$ cat config.mk
export PLATFORM = ihp-sg13g2
export DESIGN_NAME = aes_dec_round_ctrl
export DESIGN_NICKNAME = d
export VERILOG_FILES = /design/src/rtl/aes_dec_round_ctrl.sv
export SDC_FILE = /design/constraint.sdc
export NUM_CORES = 1
export LEC_CHECK = 0
export BUFFER_PORTS_ARGS = -buffer_cell sg13g2_buf_4
export CORE_ASPECT_RATIO = 2
export CORE_MARGIN = 22
export CORE_UTILIZATION = 50
export DETAILED_ROUTE_END_ITERATION = 16
export PLACE_DENSITY = 0.87
export SYNTH_ARGS = -nofsm -noshare
export SYNTH_HDL_FRONTEND = slang
export SYNTH_SLANG_ARGS = --single-unit
$ cat constraint.sdc
create_clock -name sys_clk -period 1.55 [get_ports sys_clk]
set_input_delay 0.155 -clock sys_clk [delete_from_list [all_inputs] [get_ports sys_clk]]
set_output_delay 0.155 -clock sys_clk [all_outputs]
set_load 0.02 [all_outputs]
$ cat src/rtl/aes_dec_round_ctrl.sv
// AES-128 iterative inverse-cipher round sequencer: one round per clock,
// round keys fetched 10..0 from the expanded-key store, inverse S-box bank
// external, inverse MixColumns local, plaintext returned on valid/ready.

// Inverse MixColumns on a full state: row words in, column words out.
module aes_inv_mix_cols (
   input  logic [3:0][31:0] row_i,
   output logic [3:0][31:0] col_o
);

   // Multiply by x in GF(2^8) modulo the AES polynomial.
   function automatic logic [7:0] xtime(input logic [7:0] b);
      return {b[6:0], 1'b0} ^ (b[7] ? 8'h1b : 8'h00);
   endfunction

   // Multiply by a constant k < 16 as a sum of b, 2b, 4b, 8b.
   function automatic logic [7:0] gf_mul(input logic [7:0] b, input logic [3:0] k);
      logic [7:0] x2;
      logic [7:0] x4;
      logic [7:0] x8;
      x2 = xtime(b);
      x4 = xtime(x2);
      x8 = xtime(x4);
      return ({8{k[0]}} & b) ^ ({8{k[1]}} & x2) ^ ({8{k[2]}} & x4) ^ ({8{k[3]}} & x8);
   endfunction

   // Column c gathers byte c of every row word, then applies the 0e/0b/0d/09 matrix.
   for (genvar c = 0; c < 4; c++) begin : g_col
      logic [7:0] a0;
      logic [7:0] a1;
      logic [7:0] a2;
      logic [7:0] a3;
      logic [7:0] b0;
      logic [7:0] b1;
      logic [7:0] b2;
      logic [7:0] b3;

      assign a0 = row_i[0][31-8*c -: 8];
      assign a1 = row_i[1][31-8*c -: 8];
      assign a2 = row_i[2][31-8*c -: 8];
      assign a3 = row_i[3][31-8*c -: 8];

      assign b0 = gf_mul(a0, 4'he) ^ gf_mul(a1, 4'hb) ^ gf_mul(a2, 4'hd) ^ gf_mul(a3, 4'h9);
      assign b1 = gf_mul(a0, 4'h9) ^ gf_mul(a1, 4'he) ^ gf_mul(a2, 4'hb) ^ gf_mul(a3, 4'hd);
      assign b2 = gf_mul(a0, 4'hd) ^ gf_mul(a1, 4'h9) ^ gf_mul(a2, 4'he) ^ gf_mul(a3, 4'hb);
      assign b3 = gf_mul(a0, 4'hb) ^ gf_mul(a1, 4'hd) ^ gf_mul(a2, 4'h9) ^ gf_mul(a3, 4'he);

      assign col_o[c] = {b0, b1, b2, b3};
   end

endmodule

// Round sequencer top.
module aes_dec_round_ctrl (
   input  logic         sys_clk,
   input  logic         sys_rst_n,
   input  logic         key_ready,
   input  logic         in_valid,
   output logic         in_ready,
   input  logic [127:0] in_data,
   output logic [3:0]   rk_addr,
   input  logic [127:0] rk_data,
   output logic [127:0] isb_in,
   input  logic [127:0] isb_out,
   output logic         out_valid,
   input  logic         out_ready,
   output logic [127:0] out_data
);

   localparam int unsigned BLK_W = 128;
   localparam int unsigned RK_AW = 4;
   localparam int unsigned RND_W = 4;
   localparam int unsigned NR    = 10;

   typedef enum logic [2:0] {
      IDLE  = 3'd0,
      INIT  = 3'd1,
      ROUND = 3'd2,
      FINAL = 3'd3,
      DONE  = 3'd4
   } fsm_e;

   fsm_e             fsm_q, fsm_d;
   logic [BLK_W-1:0] state_q, state_d;
   logic [RND_W-1:0] rnd_q, rnd_d;
   logic [RK_AW-1:0] rk_addr_q, rk_addr_d;
   logic             out_valid_q, out_valid_d;

   logic [BLK_W-1:0] mix_in;
   logic [3:0][31:0] mix_row;
   logic [3:0][31:0] mix_col;
   logic [BLK_W-1:0] mix_state;

   // InvShiftRows: byte s'[r][c] takes s[r][(c-r) mod 4]; pure wiring.
   for (genvar r = 0; r < 4; r++) begin : g_isr_row
      for (genvar c = 0; c < 4; c++) begin : g_isr_col
         assign isb_in[127-8*(4*c+r) -: 8] = state_q[127-8*(4*((c-r+4)%4)+r) -: 8];
      end
   end

   // Round key is added before the mix; pack the sum as row words.
   assign mix_in = isb_out ^ rk_data;

   for (genvar r = 0; r < 4; r++) begin : g_mix_row
      assign mix_row[r] = {mix_in[127-8*r -: 8],
                           mix_in[127-8*(4+r) -: 8],
                           mix_in[127-8*(8+r) -: 8],
                           mix_in[127-8*(12+r) -: 8]};
   end

   aes_inv_mix_cols u_inv_mix_cols (
      .row_i (mix_row),
      .col_o (mix_col)
   );

   // Column words come back in column order, which is the state layout.
   assign mix_state = {mix_col[0], mix_col[1], mix_col[2], mix_col[3]};

   // Next-state, datapath and round-key address sequencing.
   always_comb begin
      fsm_d       = fsm_q;
      state_d     = state_q;
      rnd_d       = rnd_q;
      rk_addr_d   = rk_addr_q;
      out_valid_d = 1'b0;

      unique case (fsm_q)
         IDLE: begin
            rk_addr_d = RK_AW'(NR);
            if (in_valid && in_ready) begin
               state_d = in_data;
               fsm_d   = INIT;
            end
         end
         INIT: begin
            state_d   = state_q ^ rk_data;
            rk_addr_d = RK_AW'(NR - 1);
            rnd_d     = RND_W'(NR - 1);
            fsm_d     = ROUND;
         end
         ROUND: begin
            state_d = mix_state;
            if (rnd_q == RND_W'(1)) begin
               rk_addr_d = '0;
               rnd_d     = '0;
               fsm_d     = FINAL;
            end else begin
               rk_addr_d = rk_addr_q - RK_AW'(1);
               rnd_d     = rnd_q - RND_W'(1);
            end
         end
         FINAL: begin
            state_d     = isb_out ^ rk_data;
            rk_addr_d   = RK_AW'(NR);
            out_valid_d = 1'b1;
            fsm_d       = DONE;
         end
         DONE: begin
            out_valid_d = 1'b1;
            if (out_ready) begin
               out_valid_d = 1'b0;
               fsm_d       = IDLE;
            end
         end
         default: begin
            fsm_d = IDLE;
         end
      endcase
   end

   // State registers; reset aborts any block in flight.
   always_ff @(posedge sys_clk or negedge sys_rst_n) begin
      if (!sys_rst_n) begin
         fsm_q       <= IDLE;
         state_q     <= '0;
         rnd_q       <= '0;
         rk_addr_q   <= RK_AW'(NR);
         out_valid_q <= 1'b0;
      end else begin
         fsm_q       <= fsm_d;
         state_q     <= state_d;
         rnd_q       <= rnd_d;
         rk_addr_q   <= rk_addr_d;
         out_valid_q <= out_valid_d;
      end
   end

   // Acceptance is only possible from IDLE with a complete key schedule.
   assign in_ready  = (fsm_q == IDLE) && key_ready;
   assign rk_addr   = rk_addr_q;
   assign out_valid = out_valid_q;
   assign out_data  = state_q;

endmodule

==> impl_metrics.tcl, run 1 <==
set metrics [dict create \
    antenna_found_initial 0 \
    cp_max_fo 3 \
    tightestPinTransition_ns 0.380 \
    comb_power_share_pct 66.2 \
    drt_iter0_markers 2940 \
    p_leak_uw 1.57 \
    path_delay_family "XOR/XNOR gates" \
    path_class "input pin to register" \
    regArea_um2 6860 \
    grt_max_degree 17 \
    cap_violations 0 \
    ys_top_cells_by_area "xnor2_1, dfrbpq_1, xor2_1, o21ai_1, buf_1" \
    num-nets-final 3892 \
    cts_max_level 5 \
    violations "fanout limit, setup timing" \
    path_clk_slew_ns 0.02 \
    cts_root_buffer "buf_16" \
    seq_power_share_pct 19.9 \
    critPathRequiredTime_ns 1.71 \
    cp_num_buf_inv 3 \
    p_per_area_nw_per_um2 952 \
    synthMuxAreaShare_pct 4.11 \
    avgSynthCellArea_um2 13.9 \
    hold_depth 3 \
    max_clock_freq_mhz 581 \
    syn_to_final_growth_pct 49.0 \
    cts_tree "done" \
    syn-num-nets 2747 \
    synthSimpleGateAreaFrac_pct 5.60 \
    drv_fanout 1 \
    worst_ep_arrival_time_ns 1.88 \
    place_ws_ns -0.498 \
    rsz0062_at_grt "yes" \
    cts.path.max_buffers 3 \
    io_pins 651 \
    grt_pass1_vias 22400 \
    skew_ns 0.0202 \
    num_rows 95 \
    netlist.area_leader.share_pct 36.0 \
    clk_latency_ns 0.31 \
    ctsHoldBuffers 0 \
    hold_class "input pin to register" \
    port-buffer-count 650 \
    postLayoutCoreUtil_pct 75.1 \
    cts.sinks 140 \
    cpPeakStageDelay_ns 0.26 \
    vias 24200 \
    worstPathCellList "buf_4 -> xnor2_1 -> buf_2 -> buf_1 -> xnor2_1 -> xnor2_1 -> xnor2_1 -> xnor2_1 -> xnor2_1 -> a22oi_1 -> o21ai_1" \
    fin_ws_ns -0.171 \
    track_usage_pct 19.7 \
    wl_mm 144 \
    hpwl_mm 113 \
    finalWeightedCongestion 0.699 \
    worstHoldStart "out_ready" \
    fin_crit_ns 1.72 \
    yosysSeqAreaShare_pct 21.0 \
    vias_per_cell 6.89 \
    outcome "complete, but fails checks" \
    drcViolationCount 0 \
    routedWlPerCell_um 40.9 \
    yosys_warnings 1 \
    nFillCells 2408 \
    synth_comb_area_leader "XOR/XNOR gates" \
    antennaDiodeCount 0 \
    die_w_um 225 \
    r2r-start "fsm_q[1]$_DFFE_PN0P_" \
    synth-compound-area-share_pct 14.6 \
    crit_path_start "isb_out[77]" \
    fin_crit_sh_pct 111 \
    drtPass1Iterations 6 \
    slew_headroom_pct 84.9 \
    grt_pass1_wl_mm 195 \
    internal_power_uw 25900 \
    critPathLaunchType "input pin" \
    synth-seq-cells 140 \
    cts_buffers 49 \
    syn_area_um2 32700 \
    synth_xor_area_share_pct 45.8 \
    p_switching_uw 20400 \
    grt_overflow_total 0 \
    setup_viol 47 \
    synth_cells 2358 \
    end_kind "register" \
    multi_input_area_um2 23000 \
    layout-drive-gt1-share_pct 25.7 \
    reg2regPathDepth 8 \
    die_area_um2 91200 \
    antenna_left 0 \
    taps 0 \
    die_h_um 406 \
    ys_types 27 \
    cp_slowest_cell "xnor2_1" \
    start_util_pct 50.4 \
    cp.depth 11 \
    yosys.area.top_type "xnor2_1" \
    irDropWorstVdd_mv 17.5 \
    finalMaxSlewViolations 0 \
    power_frac_clock_pct 13.9 \
    core_region_area_um2 64800 \
    cp_common_cell "xnor2_1" \
    hold_violations 0 \
    swShare_pct 44.0 \
]
## cells in the final DEF, fill, tap and decap left out, drive strengths merged
cell type,synthesis,routed
o21ai,248,248
nand3,39,39
nor4,2,2
nor3,8,8
a21o,4,4
and2,4,4
nor2,35,35
nand2,112,112
a21oi,29,29
xor2,221,221
a22oi,154,154
or3,1,1
or2,3,3
dfrbpq,140,140
nand3b,5,5
inv,104,116
and3,1,1
a221oi,38,38
xnor2,811,811
nand2b,11,11
nor2b,7,7
buf,306,1450
mux2,74,74
## layout make-up
type | count | area share, %
Clock buffer | 49 | 4.56
Sequential cell | 140 | 14.1
Multi-Input combinational cell | 1807 | 47.1
Clock inverter | 12 | 0.134
Inverter | 104 | 1.17
Timing Repair Buffer | 1401 | 32.9
## power groups by stage
stage | sequential [uW] | combinational (uW) | clock [uW]
3_5_place_dp | 9130 | 28700 | 0
4_1_cts | 9150 | 29500 | 6370
2_1_floorplan | 9340 | 16300 | 0
6_report | 9230 | 30700 | 6450
3_3_place_gp | 9050 | 27600 | 0
5_1_grt | 9380 | 32100 | 6570
## cell families after synthesis
logic type	after synthesis
xor gates and xnor gates	1032
muxes	74
AOI/OAI and AO/OA	473
and+or+nand+nor	228
buffers and inverters	411
DFF	140
## worst reg2reg max path: stages (launching register included)
cell and delay [ns]:
dfrbpq_1 0.23, buf_4 0.19, buf_4 0.16, buf_1 0.21, nand2_1 0.13, o21ai_1 0.09
xor2_1 0.14, a221oi_1 0.19, a22oi_1 0.11
## layer usage
metal	vias to the layer above	wire (um)	GRT usage (%)	share of wire, %
Metal3	2625	52700	25.4	37
Metal5	-	858	0.0417	0.60
Metal2	11400	62200	48.3	43
Metal4	185	27900	8.58	19
Metal1	10000	-	-	-
## stage by stage
step           cell area, um2  setup TNS [ns]  total power (uW)  hold slack [ns]  instances
2_1_floorplan           32700          -0.163             25600            0.252       2358
3_3_place_gp            46000          -14.28             36700            0.267       3410
3_5_place_dp            46000          -23.53             37800            0.292       3410
4_1_cts                 48400               0             45000           0.0625       3480
5_1_grt                 48700          -0.832             48000           0.0294       3513
6_report                48700           -2.58             46400           0.0859       3513
## flip-flops by register name, summed over array words and instances, names as in the netlist
name,count
out_data,128
rnd_q,4
fsm_q,3
rk_addr,4
out_valid,1
## path summary, 6_finish.rpt
path                                        endpoint  slack, ns
min                             fsm_q[2]$_DFFE_PN0P_       0.09
min reg2reg                     rnd_q[3]$_DFFE_PN0P_       0.30
max reg2reg                 out_data[68]$_DFFE_PN0P_      -0.02
max                         out_data[79]$_DFFE_PN0P_      -0.17
min in group asynchronous   out_data[90]$_DFFE_PN0P_       0.14
max in group asynchronous  out_data[112]$_DFFE_PN0P_       0.88
## timing repair
item,in CTS,in global routing
resized for setup,7,10
cloned,0,0
endpoints found under the setup margin,20,52
pin swaps,5,28
setup buffers,9,33
## cells in the mapped netlist (all sizes together)
cell         count
nand3           39
nor2b            7
and3             1
nor2            35
mux2            74
a21oi           29
nor3             8
inv            104
buf            306
dfrbpq         140
dlygate4sd2      1
a221oi          38
o21ai          248
or2              3
nand2          112
a22oi          154
a21o             4
xor2           221
or3              1
xnor2          811
nand2b          11
and2             4
nand3b           5
nor4             2
(Power assumes the default switching activity.)
==> run 2: changes to the inputs <==
--- a/config.mk
+++ b/config.mk
@@ -6,9 +6,11 @@
 export NUM_CORES = 1
 export LEC_CHECK = 0
 export BUFFER_PORTS_ARGS = -buffer_cell sg13g2_buf_4
+export CELL_PAD_IN_SITES_DETAIL_PLACEMENT = 1
+export CELL_PAD_IN_SITES_GLOBAL_PLACEMENT = 2
 export CORE_ASPECT_RATIO = 2
 export CORE_MARGIN = 22
-export CORE_UTILIZATION = 50
+export CORE_UTILIZATION = 30
 export DETAILED_ROUTE_END_ITERATION = 16
 export PLACE_DENSITY = 0.87
 export SYNTH_ARGS = -nofsm -noshare
==> run 2 against run 1 <==
The flow still finishes with violations (fanout limit, setup timing). Sequential share of layout area shrank 0.054 points. First-iteration DRC count shrank 40%. Via count shrank 10%. Wire length shrank 1.4%. Fmax grew 8.8%. Clock power is essentially flat. Worst setup slack gained 0.14 ns. Combinational power shrank 2%. Utilization shrank 30 points. Die area grew 55%.
==> impl_metrics.tcl, run 2 (synthesis gave the netlist of run 1 again) <==
set metrics [dict create \
    antenna_found_initial 2 \
    cts.path.max_buffers 3 \
    drtPass1Iterations 5 \
    cts_max_level 5 \
    fin_crit_sh_pct 102 \
    fin_crit_ns 1.58 \
    grt_overflow_total 0 \
    die_w_um 277 \
    layout-drive-gt1-share_pct 27.0 \
    dp_cells 3408 \
    cp_max_fo 6 \
    start_util_pct 30.1 \
    postPlaceCellArea_um2 46300 \
    rr_endpoint "out_data[54]$_DFFE_PN0P_" \
    syn_to_final_growth_pct 49.7 \
    cap_violations 0 \
    max_clock_freq_mhz 632 \
    final_cell_mix "xnor2_1, buf_4, buf_1" \
    ctsHoldBuffers 0 \
    final_cell_count_no_fill 3497 \
    hold_depth 3 \
    num_rows 123 \
    finalWeightedCongestion 0.611 \
    path_clk_slew_ns 0.02 \
    drt_iter0_markers 1776 \
    drcViolationCount 0 \
    outcome "complete, but fails checks" \
    drv_fanout 1 \
    setup_viol 2 \
    antennaDiodeCount 0 \
    postLayoutCoreUtil_pct 45.1 \
    hold_class "input pin to register" \
    r2r-start "fsm_q[1]$_DFFE_PN0P_" \
    grt_pass1_vias 21800 \
    clk_latency_ns 0.31 \
    skew_ns 0.0101 \
    critPathLaunchType "input pin" \
    cts_buffers 49 \
    vias_per_cell 6.23 \
    die_h_um 511 \
    place_ws_ns -0.333 \
    tightestPinTransition_ns 0.589 \
    worst_ep_arrival_time_ns 1.76 \
    fin_ws_ns -0.0319 \
    routedWlPerCell_um 40.5 \
    layout_commonest_cell "xnor2_1" \
    p_per_area_nw_per_um2 938 \
    p_leak_uw 3.77 \
    num-nets-final 3876 \
    finalMaxSlewViolations 0 \
    hpwl_mm 123 \
    p_total_uw 45900 \
    end_kind "register" \
    core_region_area_um2 108000 \
    grt_pass1_wl_mm 196 \
    port-buffer-count 650 \
    wl_mm 142 \
    antenna_left 0 \
    cts_root_buffer "buf_16" \
    grt_max_degree 17 \
    reg2regPathDepth 8 \
    violations "fanout limit, setup timing" \
    track_usage_pct 12.7 \
    largest_reg_flops 128 \
    critPathRequiredTime_ns 1.73 \
    vias 21800 \
    io_pins 651 \
    final_area_um2 48900 \
    reg2reg_slack_ns 0.11 \
    cts.sinks 140 \
    irDropWorstVdd_mv 16.7 \
    worstHoldStart "in_data[75]" \
    die_area_um2 142000 \
    taps 0 \
    cts_tree "done" \
    slew_headroom_pct 76.5 \
    path_class "input pin to register" \
    hold_violations 0 \
    hold-path-endpoint "out_data[75]$_DFFE_PN0P_" \
]
run 2: critical path: stages:
cell and delay (ns):
buf_4 0.07, xnor2_1 0.14, buf_1 0.26, xnor2_1 0.22, xnor2_1 0.30, xor2_1 0.20, xnor2_1 0.12, xnor2_1 0.12
nand2_1 0.08, a22oi_1 0.08
run 2: final cells by class:
cell class,count,area (um2)
sequential,140,6860
clock buffer,49,2220
timing repair buffer,1385,16200
multi-input combinational,1807,23000
inverter,104,568
clock inverter,12,65.3
fill,7802,59600
run 2: per-layer routing:
layer   up-vias  GRT usage, %  wire length [um]
Metal1     9994             -                 -
Metal2    10600          35.3             77000
Metal3     1151          15.9             50700
Metal4       14          2.13             13900
Metal5        -             0                74
run 2: repair_timing:
item / 4_1_cts / 5_1_grt
setup buffers: 1 / 28
endpoints found under the setup margin: 42 / 63
resized for setup: 5 / 12
pin swaps: 1 / 19
run 2: per-stage QoR:
stage	hold slack, ns	TNS, ns
after floorplan	0.252	-0.163
after global placement	0.268	-15.40
after detailed placement	0.299	-23.09
after CTS	0.0269	0
after global routing	0.0172	-0.113
final	0.0947	-0.0468
run 2: worst max-delay path by stage:
stage                  from                   endpoint  slack [ns]  cells past startpoint
6_report        rk_data[95]   out_data[68]$_DFFE_PN0P_       -0.03                     10
3_5_place_dp    rk_data[63]   out_data[35]$_DFFE_PN0P_       -0.33                     11
2_1_floorplan  rk_data[119]  out_data[101]$_DFFE_PN0P_       -0.07                      9
4_1_cts         isb_out[55]   out_data[35]$_DFFE_PN0P_       0.005                      9
5_1_grt         rk_data[71]   out_data[85]$_DFFE_PN0P_       -0.05                      9
3_3_place_gp    isb_out[54]   out_data[52]$_DFFE_PN0P_       -0.33                     10
run 2: power by group:
group          switching (uW)  internal [uW]
clock                    1860           4600
sequential               1590           7670
combinational           16100          14000
total                   19600          26300
